--- config.mk ---
export PLATFORM = asap7
export DESIGN_NAME = mem_arbiter
export DESIGN_NICKNAME = d
export VERILOG_FILES = /design/src/rtl/mem_arb_pkg.sv /design/src/rtl/mem_arbiter.sv
export SDC_FILE = /design/constraint.sdc
export NUM_CORES = 1
export LEC_CHECK = 0
export BUFFER_PORTS_ARGS = -buffer_cell BUFx2_ASAP7_75t_R
export CAP_MARGIN = 20
export CORE_UTILIZATION = 30
export CORNER = TC
export DETAILED_ROUTE_END_ITERATION = 8
export PLACE_DENSITY = 0.95
export SLEW_MARGIN = 0
export SYNTH_ARGS = -nofsm -noshare
export SYNTH_HDL_FRONTEND = slang
export SYNTH_SLANG_ARGS = --single-unit
--- constraint.sdc ---
# times in ps, capacitances in fF
create_clock -name clk -period 641 [get_ports clk]
set_input_delay 64.1 -clock clk [delete_from_list [all_inputs] [get_ports clk]]
set_output_delay 64.1 -clock clk [all_outputs]
set_load 1 [all_outputs]
--- src/rtl/mem_arb_pkg.sv ---
// Shared types and constants for the unified program/data memory arbiter.
package mem_arb_pkg;

  // Owner of the read response that appears in the cycle after a grant.
  typedef enum logic [1:0] {
    RSP_NONE = 2'd0,
    RSP_IF   = 2'd1,
    RSP_D    = 2'd2
  } rsp_owner_e;

  // Consecutive data grants tolerated while a fetch waits.
  localparam int DEFAULT_STARVE_LIMIT = 4;

  // Width of the starvation counter; limits up to 15 fit.
  localparam int STARVE_CNT_W = 4;

endpackage

--- src/rtl/mem_arbiter.sv ---
// Single-port memory arbiter: data-priority grant with a starvation guard
// for fetch, zero-latency grant, one-cycle read response routed to its owner.
module mem_arbiter
  import mem_arb_pkg::*;
#(
  parameter int ADDR_W       = 32,
  parameter int STARVE_LIMIT = DEFAULT_STARVE_LIMIT
) (
  input  logic              clk,
  input  logic              arstn,
  input  logic              if_req_i,
  input  logic [ADDR_W-1:0] if_addr_i,
  output logic              if_gnt_o,
  output logic              if_rvalid_o,
  output logic [31:0]       if_rdata_o,
  input  logic              d_req_i,
  input  logic              d_we_i,
  input  logic [ADDR_W-1:0] d_addr_i,
  input  logic [31:0]       d_wdata_i,
  input  logic [3:0]        d_wmask_i,
  output logic              d_gnt_o,
  output logic              d_rvalid_o,
  output logic [31:0]       d_rdata_o,
  output logic [ADDR_W-1:0] mem_addr_o,
  output logic              mem_re_o,
  output logic              mem_we_o,
  output logic [31:0]       mem_wdata_o,
  output logic [3:0]        mem_wmask_o,
  input  logic [31:0]       mem_rdata_i
);

  localparam logic [STARVE_CNT_W-1:0] LIMIT_C = STARVE_CNT_W'(STARVE_LIMIT);

  logic                    if_gnt_s;
  logic                    d_gnt_s;
  logic [STARVE_CNT_W-1:0] starve_cnt_r;
  logic [STARVE_CNT_W-1:0] starve_cnt_next_s;
  rsp_owner_e              rsp_state_r;
  rsp_owner_e              rsp_next_s;

  // Grant selection: data first, fetch forced through once it has waited too long.
  always_comb begin
    if_gnt_s = 1'b0;
    d_gnt_s  = 1'b0;
    if (!arstn) begin
      if_gnt_s = 1'b0;
      d_gnt_s  = 1'b0;
    end else if (if_req_i && (starve_cnt_r == LIMIT_C)) begin
      if_gnt_s = 1'b1;
    end else if (d_req_i) begin
      d_gnt_s = 1'b1;
    end else begin
      if_gnt_s = if_req_i;
    end
  end

  assign if_gnt_o = if_gnt_s;
  assign d_gnt_o  = d_gnt_s;

  // Memory port follows the winner in the same cycle; idle port is all zero.
  always_comb begin
    mem_addr_o  = {ADDR_W{1'b0}};
    mem_re_o    = 1'b0;
    mem_we_o    = 1'b0;
    mem_wdata_o = 32'h0000_0000;
    mem_wmask_o = 4'b0000;
    if (if_gnt_s) begin
      mem_addr_o = if_addr_i;
      mem_re_o   = 1'b1;
    end else if (d_gnt_s) begin
      mem_addr_o  = d_addr_i;
      mem_re_o    = ~d_we_i;
      mem_we_o    = d_we_i;
      mem_wdata_o = d_wdata_i;
      mem_wmask_o = d_wmask_i;
    end else begin
      mem_addr_o = {ADDR_W{1'b0}};
    end
  end

  // Starvation count: data grants passed over a waiting fetch, saturating.
  always_comb begin
    starve_cnt_next_s = starve_cnt_r;
    if (!if_req_i || if_gnt_s) begin
      starve_cnt_next_s = {STARVE_CNT_W{1'b0}};
    end else if (d_gnt_s && (starve_cnt_r < LIMIT_C)) begin
      starve_cnt_next_s = starve_cnt_r + {{(STARVE_CNT_W-1){1'b0}}, 1'b1};
    end else begin
      starve_cnt_next_s = starve_cnt_r;
    end
  end

  // Starvation counter register.
  always_ff @(posedge clk or negedge arstn) begin
    if (!arstn) begin
      starve_cnt_r <= {STARVE_CNT_W{1'b0}};
    end else begin
      starve_cnt_r <= starve_cnt_next_s;
    end
  end

  // Response owner for next cycle: reads produce a response, writes do not.
  always_comb begin
    rsp_next_s = RSP_NONE;
    case ({if_gnt_s, d_gnt_s})
      2'b10:   rsp_next_s = RSP_IF;
      2'b01:   rsp_next_s = d_we_i ? RSP_NONE : RSP_D;
      2'b00:   rsp_next_s = RSP_NONE;
      default: rsp_next_s = RSP_NONE;
    endcase
  end

  // Response owner register; reset discards any pending response.
  always_ff @(posedge clk or negedge arstn) begin
    if (!arstn) begin
      rsp_state_r <= RSP_NONE;
    end else begin
      rsp_state_r <= rsp_next_s;
    end
  end

  assign if_rvalid_o = (rsp_state_r == RSP_IF);
  assign d_rvalid_o  = (rsp_state_r == RSP_D);
  assign if_rdata_o  = mem_rdata_i;
  assign d_rdata_o   = mem_rdata_i;

endmodule

# Word level (Yosys, flattened, before mapping)
# Cells that the tools add are included.
# totals
ff_bits	6
word_cells	35
# op_classes
n_bitwise	1
magnitude_cmp	1
reduce_logical	5
muxes	20
n_eq_ne	5
add_sub_neg	1
# ops
op	n
$mux 32	4
$mux 4	4
$mux 1	10
$add 4x1->4 const B	1
$eq 2x1->1 const B	2
$eq 2x2->1 const B	2
$eq 4x3->1 const B	1
$lt 4x3->1 const B	1
$pmux 2 s2	1
$logic_and 1x1->1	2
$mux 2	1
$reduce_bool 2->1	1
$logic_not 1->1	1
$logic_or 1x1->1	1
$not 1->1	1

# Logic depth before layout (Yosys ltp)
# Gate-level depths: netlist of the first run.
# logic_depth
ltp_word	7
depth_mapped	4

# Least setup slack after synthesis of the first run
# OpenSTA, ideal clock, no wires.
# synth_timing
kind	flip-flop to output port
startpoint	register starve_cnt_r[0]
endpoint	output mem_re_o
required_ps	576.9
stages_incl_launch_ff	5
t_arrival_ps	209.3
path_slack_ps	367.6
n_path_buf	1
cell_sequence	DFFASRHQNx1 -> AND4x2 -> AOI21x1 -> BUFx3 -> AO22x2
# synth_via
elab_chain_cells	6
word_cells_on_any_way	8
# synth_rtl
item	line_no	rtl
start, declared	mem_arbiter.sv:36	logic [STARVE_CNT_W-1:0] starve_cnt_r;
start signal, assigned	mem_arbiter.sv:96	starve_cnt_r <= {STARVE_CNT_W{1'b0}};
start signal, assigned	mem_arbiter.sv:98	starve_cnt_r <= starve_cnt_next_s;
$eq 4x3->1 *	mem_arbiter.sv:48	end else if (if_req_i && (starve_cnt_r == LIMIT_C)) begin
$logic_and 1x1->1 *	mem_arbiter.sv:48	
$mux 1	mem_arbiter.sv:48	
$mux 1	mem_arbiter.sv:45	if (!arstn) begin
$mux 1	mem_arbiter.sv:70	end else if (d_gnt_s) begin
$mux 1 *	mem_arbiter.sv:67	if (if_gnt_s) begin
end, declared	mem_arbiter.sv:25	output logic mem_re_o,
# Every way passes the cells marked *; elsewhere a longest branch is shown, timed or not.

# Worst setup path in the final report of the first run
# layout_timing
startpoint	input arstn
endpoint	output mem_addr_o[19]
# layout_via
elab_chain_cells	3
word_cells_on_any_way	4
# layout_rtl
item	line_no	rtl
start, declared	mem_arbiter.sv:10	input logic arstn,
$mux 1	mem_arbiter.sv:45	
$mux 32	mem_arbiter.sv:70	
$mux 32 *	mem_arbiter.sv:67	
end, declared	mem_arbiter.sv:24	output logic [ADDR_W-1:0] mem_addr_o,
# Marked as above.

==> metrics, run 1 <==
final wirelength=727 µm; Slew Viols, Final=0; Comb power frac=67.1%; number of buffers and inverters on the critical path=4; Starting Density=31.1%; setup tns final=0 ps; Tot GR Track Use=8.65%; Clock Pin Slew Worst Setup and Hold Paths=12 ps; synth top area cells=BUFx2 (29%), AO32x1 (21%), AND2x2 (20%); Routed WL per cell=2.07 µm; Slew HR=51.1%; worst-path cell chain=BUFx2 -> NAND2x1 -> AOI21x1 -> BUFx10 -> BUFx3 -> AO32x1 -> BUFx2; fin crit share=66.6%; Post-DRT Antenna Nets=0; core area=58.0 µm²; area delta synth->final=52.1%; CTS tree=built; #FFs+latches synth=6; num ports=275; Hold WS=47.4 ps; CP max-delay cell=BUFx2; drt via density=6.35; total net switching power=16.7 µW; Clock Path Buffers=2; H-Tree Depth=1; total power=48.6 µW; routed via count=2228; worst-margin pin slew=156 ps; P_leak=25.3 nW; area share of the largest cell type after synthesis=28.7%; minimum clock period=427 ps; worst vdd ir=0.000331 V; crit-path max FO=44; asr flop ratio synth=100%; Site Rows=28; GPL Wtd Cong=0.585; # fillers=285; Yosys warnings=1; non-filler cells in the finished layout=351; CTS resizes=0; worst min-delay path category=input pin to async pin; CTS Hold Bufs=0; GRT overflow=0; CP max stage delay=58 ps; Syn Std Cell Area=18.0 µm²; Post-CTS Setup Bufs=0; Area after DPL=27.0 µm²; Synth Flop Type=DFFASRHQNx1; CTS Buf Count=3; CTS Root Cell=BUFx2; # setup viols final=0; pre-CTS WS=181 ps; Critical Path Source Type=input pin; HPWL after DPL=618 µm; power per cell area=1770 mW/mm²; final setup margin=214 ps; Yosys top cell by area=BUFx2; DR pass1 iterations=4; sw frac=34.5%; clock sinks=6; maximum clock rate=2340 MHz; kind of critical path=input pin to output port; maxcap violations=0; Die Width=9.75 µm; register share of total power=15.4%; Synth top cells by count=BUFx2 (71), AND2x2 (42), AO32x1 (32); DRC errors left=0; Final Util=47.2%; Die Span Y=9.75 µm; RSZ-0062 raised after global routing=false; Worst Skew=1.66 ps; status=finished, final reports clean; synthesized area per cell=0.0973 µm²; Hold Vio Cnt, Final=0; PortBufs=178; nets=434; top-count cell post-synth=BUFx2; internal power=31.8 µW; synth unique cells=19; Skew-Pair Late Insertion Delay=36 ps; share of post-route cells with drive strength above 1=79.0%; placed insts=347; sequential area share after synthesis=12.6%; full die area=95.0 µm²; Antenna Cells=0; most frequent CP cell=BUFx2; post-synthesis cell count=185; CP delay by family, top=buffers and inverters; crit end category=output port; CP required=577 ps; first-pass GRT wire length=1050 µm; Iter 0 DRT Violations=112; pin count of the biggest net entering global routing=45; number of global-route vias before repair=2096; Worst Path Arrival=363 ps; Clk pwr share=17.6%; cell area after layout=27.4 µm²
## area by class of cell
class,instances,area [µm²],area share (%)
Clock buffer,3,0.219,0.799
Timing Repair Buffer,180,13.3,48.5
Inverter,8,0.350,1.28
Multi-Input combinational cell,92,9.37,34.2
Tap cell,56,1.63,5.96
Sequential cell,6,2.27,8.31
Tie cell,6,0.262,0.958
## power groups by stage
stage                     Combinational, mW  Clock (mW)  Sequential (mW)
final                                0.0326     0.00853          0.00746
after detailed placement             0.0323           0          0.00761
after CTS                            0.0324     0.00859          0.00747
after floorplan                      0.0221           0          0.00755
after global routing                 0.0340     0.00912          0.00751
after global placement               0.0319           0          0.00758
## final timing paths
check                                                  from                     endpoint  slack [ps]  cells after the start
worst max-delay path                                  arstn               mem_addr_o[19]         214                      7
worst min-delay path                                  arstn  starve_cnt_r[1]$_DFFE_PN0P_          47                      1
max in group asynchronous                             arstn  starve_cnt_r[0]$_DFFE_PN0P_         564                      1
worst min register to register  starve_cnt_r[3]$_DFFE_PN0P_  starve_cnt_r[3]$_DFFE_PN0P_          80                      2
min in group clk                                     d_we_i     rsp_state_r[1]$_DFF_PN0_          57                      3
worst max register to register  starve_cnt_r[0]$_DFFE_PN0P_     rsp_state_r[0]$_DFF_PN0_         395                      3
## placed cells by master, fill, tap and decap left out
cell type,instances
BUFx2,181
AO32x1,32
NOR2x1,2
TIEHIx1,6
AND2x2,42
NAND2x1,2
AND4x1,1
BUFx3,1
DFFASRHQNx1,6
AND4x2,1
OR5x1,1
AO22x2,2
BUFx10,1
OA21x2,3
XNOR2x2,1
INVx1,8
AO21x1,2
OA211x2,1
AOI21x1,2
## logic make-up (layout without fill, tap and decap cells)
group           after synthesis  after routing  synth area share, %
xor+xnor                      1              1                0.891
simple gates                 49             49                 24.2
flops                         6              6                 12.6
buf+inv                      86            191                 35.1
other cells                   1              6                0.243
compound gates               42             42                 27.0
## registers in the layout, summed over array words and instances (netlist names)
name and count:
rsp_state_r 2, starve_cnt_r 4
## layer usage
metal / vias to the layer above / part of all wire, % / GRT usage (%) / routed length [µm]
M4: 139 / 21 / 7.34 / 150
M6: 0 / 1.4 / 1.37 / 10
M1: 798 / - / - / -
M2: 1000 / 29 / 15.7 / 213
M7: - / 0 / 0 / 0
M5: 24 / 10 / 5.01 / 76
M3: 267 / 38 / 14.3 / 276
(Power assumes the default switching activity.)
==> run 2: changes to the inputs <==
ABC_AREA = 1   (was default)
PLACE_DENSITY = 0.91   (was 0.95)
clock period = 365 ps   (was 641 ps; I/O delays follow)
==> metrics, run 2 <==
status=finished, final reports clean; core area=77.0 µm² (+33%); Hold WS=11.8 ps (-35.7 ps); post-synthesis cell count=258 (+39%); Clock Pin Slew Worst Setup and Hold Paths=13 ps (about the same); share of post-route cells with drive strength above 1=62.6% (-16 points); worst vdd ir=0.000943 V (+190%); asr flop ratio synth=100% (unchanged); CTS tree=built; crit-path max FO=15 (-66%); routed wl M3=275 µm (-0.36%); Post-DRT Antenna Nets=0 (unchanged); Yosys top cell by area=BUFx2; WL M4=87 µm (-42%); clock sinks=6 (unchanged); H-Tree Depth=1 (unchanged); #FFs+latches synth=6 (unchanged); power per cell area=2860 mW/mm² (+61%); synthesized area per cell=0.0939 µm² (-3.6%); Syn Std Cell Area=24.2 µm² (+34%); Synth top cells by count=BUFx2 (64), INVx1 (42), AND2x2 (40); Biggest register=starve_cnt_r; Area after DPL=33.0 µm² (+22%); drt via density=5.34 (-16%); area share of the largest cell type after synthesis=19.3% (-9.5 points); cell area after layout=33.3 µm² (+22%); Skew-Pair Late Insertion Delay=36 ps (about the same); GPL Wtd Cong=0.608 (+4.0%); reg2reg end=starve_cnt_r[0]$_DFFE_PN0P_; full die area=121 µm² (+27%); GRT overflow=0 (unchanged); Yosys warnings=1 (unchanged); Tot GR Track Use=7.19% (-1.5 points); Antenna Cells=0 (unchanged); commonest non-fill, non-tap cell in the layout=BUFx2; routed via count=2328 (+4.5%); pre-CTS WS=70.8 ps (-110 ps); minimum clock period=336 ps; synth top area cells=BUFx2 (19%), OAI21x1 (17%), AND2x2 (14%); nets=511 (+18%); CP required=329 ps (-248 ps); Final Util=43.2% (-4.0 points); CTS Buf Count=3 (unchanged); PortBufs=178 (unchanged); # setup viols final=0 (unchanged); Worst Path Arrival=300 ps (-63 ps); Iter 0 DRT Violations=17 (-85%); Slew HR=71.9% (+21 points); CTS Root Cell=BUFx2; number of global-route vias before repair=2458 (+17%); max FFs per register=4 (unchanged); r2r startpoint=starve_cnt_r[1]$_DFFE_PN0P_; HPWL after DPL=676 µm (+9.5%); non-filler cells in the finished layout=436 (+24%); Starting Density=31.5% (+0.40 points); fin crit share=92.2%; R2R Setup Slk=121 ps (-274 ps); final setup margin=28.6 ps (-186 ps); Site Rows=32 (+14%); num ports=275 (unchanged); Slew Viols, Final=0 (unchanged); Die Span Y=11.0 µm (+13%); kind of critical path=register to output port; maximum clock rate=2970 MHz; Routed WL per cell=1.72 µm (-17%); first-pass GRT wire length=1150 µm (+9.1%); Hold Vio Cnt, Final=0 (unchanged); CTS resizes=0 (unchanged); Worst Skew=1.94 ps (+0.280 ps); sequential area share after synthesis=9.39% (-3.2 points); RSZ-0062 raised after global routing=false; DRC errors left=0 (unchanged); maxcap violations=0 (unchanged); placed insts=432 (+24%); Die Width=11.0 µm (+13%); area delta synth->final=37.4%; final wirelength=748 µm (+2.9%); top-count cell post-synth=BUFx2; synth unique cells=20 (+1); DR pass1 iterations=3 (-1); Critical Path Source Type=register; Synth Flop Type=DFFASRHQNx1; Post-CTS Setup Bufs=0 (unchanged); total power=95.3 µW (+96%); setup tns final=0 ps (unchanged); worst-margin pin slew=89.8 ps (-66.5 ps); biggest regs=starve_cnt_r x4, rsp_state_r x2; commonest cells after routing, fill and taps aside=BUFx2 (182), INVx1 (42), AND2x2 (40); Reg2Reg Depth=6 (+3); pin count of the biggest net entering global routing=50 (+11%); Clock Path Buffers=2 (unchanged); worst min-delay path category=input pin to async pin; P_leak=30.8 nW (+22%); M2 wire length=232 µm (+8.9%); crit end category=output port
-- run 2: cell types whose count changed after synthesis, sizes merged, moves of 2 or more --
cell   previous run  this run
AND2             42        40
AND4              2         0
AO22              2         0
AO32             32         0
AOI21             2         5
INV               8        44
NAND2             2        35
NAND3             0         3
NOR2              2         6
NOR3              0         2
OA21              3         0
OAI21             0        36
-- run 2: how the worst max path moves through the flow --
stage                      to                   startpoint  slack (ps)
6_report       mem_addr_o[11]  starve_cnt_r[1]$_DFFE_PN0P_          29
5_1_grt        mem_addr_o[11]  starve_cnt_r[1]$_DFFE_PN0P_          20
4_1_cts        mem_addr_o[11]  starve_cnt_r[1]$_DFFE_PN0P_          30
3_5_place_dp   mem_addr_o[11]  starve_cnt_r[1]$_DFFE_PN0P_          71
3_3_place_gp   mem_addr_o[15]  starve_cnt_r[1]$_DFFE_PN0P_          77
2_1_floorplan  mem_addr_o[10]  starve_cnt_r[2]$_DFFE_PN0P_         128
-- run 2: cell families (layout without fill, tap and decap cells) --
kind of cell | Yosys count | after routing | share of synthesized area (%)
buffers and inverters | 122 | 231 | 36.6
and+or+nand+nor | 86 | 86 | 33.1
AOI/OAI and AO/OA | 42 | 42 | 20.1
DFF | 6 | 6 | 9.39
other | 1 | 6 | 0.181
xor gates and xnor gates | 1 | 1 | 0.662
-- run 2: area by class of cell --
cell class                      count  area [µm²]
Inverter                           44        1.95
Sequential cell                     6        2.27
Timing Repair Buffer              184        13.7
Fill cell                         397        43.7
Clock buffer                        3       0.219
Tap cell                           64        1.87
Tie cell                            6       0.262
Multi-Input combinational cell    129        13.0
-- run 2: routing by layer --
layer  share of wire, %  GRT usage [%]  up-vias
M1                    -              -      920
M2                   31           13.8      967
M3                   37           11.7      213
M4                   12           3.01      175
M5                   18           6.55       49
M6                  2.4           1.69        4
M7                    0              0        -
-- run 2: what timing repair did --
item	CTS	global route
endpoints found under the hold margin	6	0
hold buffers	1	0
setup endpoints to repair	0	0
-- run 2: critical path, cell delays in order (launching register included) --
cell         delay [ps]
DFFASRHQNx1          85
NAND2x2              24
NOR2x2               17
NAND2x1              14
AO21x2               44
BUFx6f               36
OAI21x1              14
BUFx2                22
-- run 2: power breakdown --
part | internal, mW | total [mW] | switching (mW)
clock | 0.00833 | 0.0150 | 0.00670
sequential | 0.0122 | 0.0128 | 0.000569
combinational | 0.0365 | 0.0674 | 0.0309
total | 0.0571 | 0.0953 | 0.0382
==> run 3: changes to the inputs <==
ABC_AREA = default   (was 1)
CORE_UTILIZATION = 25   (was 30)
PLACE_DENSITY = 0.89   (was 0.91)
==> metrics, run 3 (synthesis results as in run 1) <==
pin count of the biggest net entering global routing=44 (-12%); Antenna Cells=0 (unchanged); minimum clock period=332 ps (-4.26 ps); Routed WL per cell=1.99 µm (+16%); CP required=329 ps (about the same); Area after DPL=27.3 µm² (-17%); most frequent CP cell=AO22x2; reg2reg end=rsp_state_r[0]$_DFF_PN0_; Die Width=10.5 µm (-4.5%); Worst Path Arrival=296 ps (-4 ps); PortBufs=178 (unchanged); kind of critical path=register to output port; Critical Path Source=starve_cnt_r[0]$_DFFE_PN0P_; Biggest register=starve_cnt_r; final wirelength=713 µm (-4.7%); crit end category=output port; M2 wire length=234 µm (+0.86%); full die area=110 µm² (-8.9%); r2r startpoint=starve_cnt_r[0]$_DFFE_PN0P_; DR pass1 iterations=2 (-1); Clock Path Buffers=2 (unchanged); setup tns final=0 ps (unchanged); CTS tree=built; Post-DRT Antenna Nets=0 (unchanged); DRC errors left=0 (unchanged); RSZ-0062 raised after global routing=false; Slew HR=64.4% (-7.6 points); GRT overflow=0 (unchanged); fin crit share=91.0% (-1.2 points); HPWL after DPL=610 µm (-9.8%); Tot GR Track Use=7.36% (+0.17 points); area delta synth->final=52.9%; worst-path cell chain=AND4x2 -> AO22x2 -> AO22x2 -> BUFx2; CP max-delay cell=DFFASRHQNx1; # fillers=342 (-14%); P_leak=25.1 nW (-18%); Worst Skew=1.85 ps (-0.0870 ps); Die Span Y=10.5 µm (-4.5%); first-pass GRT wire length=1060 µm (-7.7%); power per cell area=3090 mW/mm² (+8.0%); max FFs per register=4 (unchanged); commonest non-fill, non-tap cell in the layout=BUFx2; share of post-route cells with drive strength above 1=79.1% (+16 points); Starting Density=25.5% (-5.9 points); number of global-route vias before repair=2174 (-12%); H-Tree Depth=1 (unchanged); core area=70.5 µm² (-8.4%); Multi-input gate area=9.37 µm² (-28%); Critical Path Source Type=register; WL M4=123 µm (+41%); clock sinks=6 (unchanged); Iter 0 DRT Violations=73 (+56); drt via density=5.97 (+12%); storage element area=2.27 µm² (unchanged); num ports=275 (unchanged); CP max stage delay=74 ps (-11 ps); biggest regs=starve_cnt_r x4, rsp_state_r x2; Reg2Reg Depth=3 (-3); # setup viols final=0 (unchanged); cell area after layout=27.5 µm² (-17%); Clock Pin Slew Worst Setup and Hold Paths=13 ps (about the same); routed wl M3=259 µm (-5.8%); worst vdd ir=0.000767 V (-19%); maxcap violations=0 (unchanged); nets=435 (-15%); CTS Buf Count=3 (unchanged); R2R Setup Slk=110 ps (-11 ps); CTS Root Cell=BUFx2; Hold Vio Cnt, Final=0 (unchanged); Site Rows=31 (-3.1%); critical path endpoint=mem_re_o; maximum clock rate=3010 MHz (+1.3%); crit-path max FO=34 (+19); Post-CTS Setup Bufs=0 (unchanged); status=finished, final reports clean; CTS resizes=0 (unchanged); CTS Hold Bufs=0 (-1); Slew Viols, Final=0 (unchanged); commonest cells after routing, fill and taps aside=BUFx2 (181), AND2x2 (42), AO32x1 (32); worst-margin pin slew=114 ps (+24.2 ps); Skew-Pair Late Insertion Delay=35 ps (about the same); worst min-delay path category=input pin to async pin; routed via count=2138 (-8.2%); GPL Wtd Cong=0.544 (-11%)
-- run 3: metal layers --
metal / vias to the layer above / global-route usage [%] / share of wire [%]
M6: 0 / 0.527 / 0.42
M2: 938 / 13.8 / 33
M3: 229 / 12.6 / 36
M1: 800 / - / -
M7: - / 0 / 0
M5: 21 / 5.32 / 13
M4: 150 / 4.78 / 17
-- run 3: metrics by stage --
| step | hold WS (ps) | total power, mW | cells | setup slack, ps | utilization [%] |
|---|---|---|---|---|---|
| 2_1_floorplan | 15.3 | 0.0521 | 190 | 119 | - |
| 3_3_place_gp | 67.8 | 0.0698 | 355 | 85.0 | 38.7 |
| 3_5_place_dp | 68.0 | 0.0705 | 355 | 79.8 | 38.7 |
| 4_1_cts | 27.4 | 0.0861 | 358 | 37.5 | 39.0 |
| 5_1_grt | 24.5 | 0.0894 | 358 | 23.7 | 39.0 |
| 6_report | 23.6 | 0.0851 | 358 | 32.9 | 39.0 |
-- run 3: layout make-up --
type                       instances  share of cell area (%)
multi-input combinational         92                    34.1
tap                               62                    6.57
clock buffer                       3                   0.794
tie                                6                   0.953
timing repair buffer             181                    48.1
inverter                           8                    1.27
sequential                         6                    8.26
-- run 3: critical path: cells and delay by family, from the launching register on --
kind	cells	cell delay [ps]
simple gates	1	49
compound gates	2	105
buf+inv	1	19
flops	1	74
-- run 3: worst min path at each step --
stage / end / startpoint / slack (ps) / depth (start not counted)
6_report: starve_cnt_r[2]$_DFFE_PN0P_ / arstn / 24 / 2
5_1_grt: starve_cnt_r[2]$_DFFE_PN0P_ / arstn / 25 / 2
4_1_cts: starve_cnt_r[2]$_DFFE_PN0P_ / arstn / 27 / 2
3_5_place_dp: starve_cnt_r[2]$_DFFE_PN0P_ / arstn / 68 / 2
3_3_place_gp: starve_cnt_r[2]$_DFFE_PN0P_ / arstn / 68 / 2
2_1_floorplan: rsp_state_r[0]$_DFF_PN0_ / arstn / 15 / 0
-- run 3: power by group --
group | switching [mW] | total (mW) | internal, mW
clock network | 0.00659 | 0.0149 | 0.00832
registers | 0.000715 | 0.0131 | 0.0124
logic | 0.0221 | 0.0571 | 0.0349
total | 0.0294 | 0.0851 | 0.0556
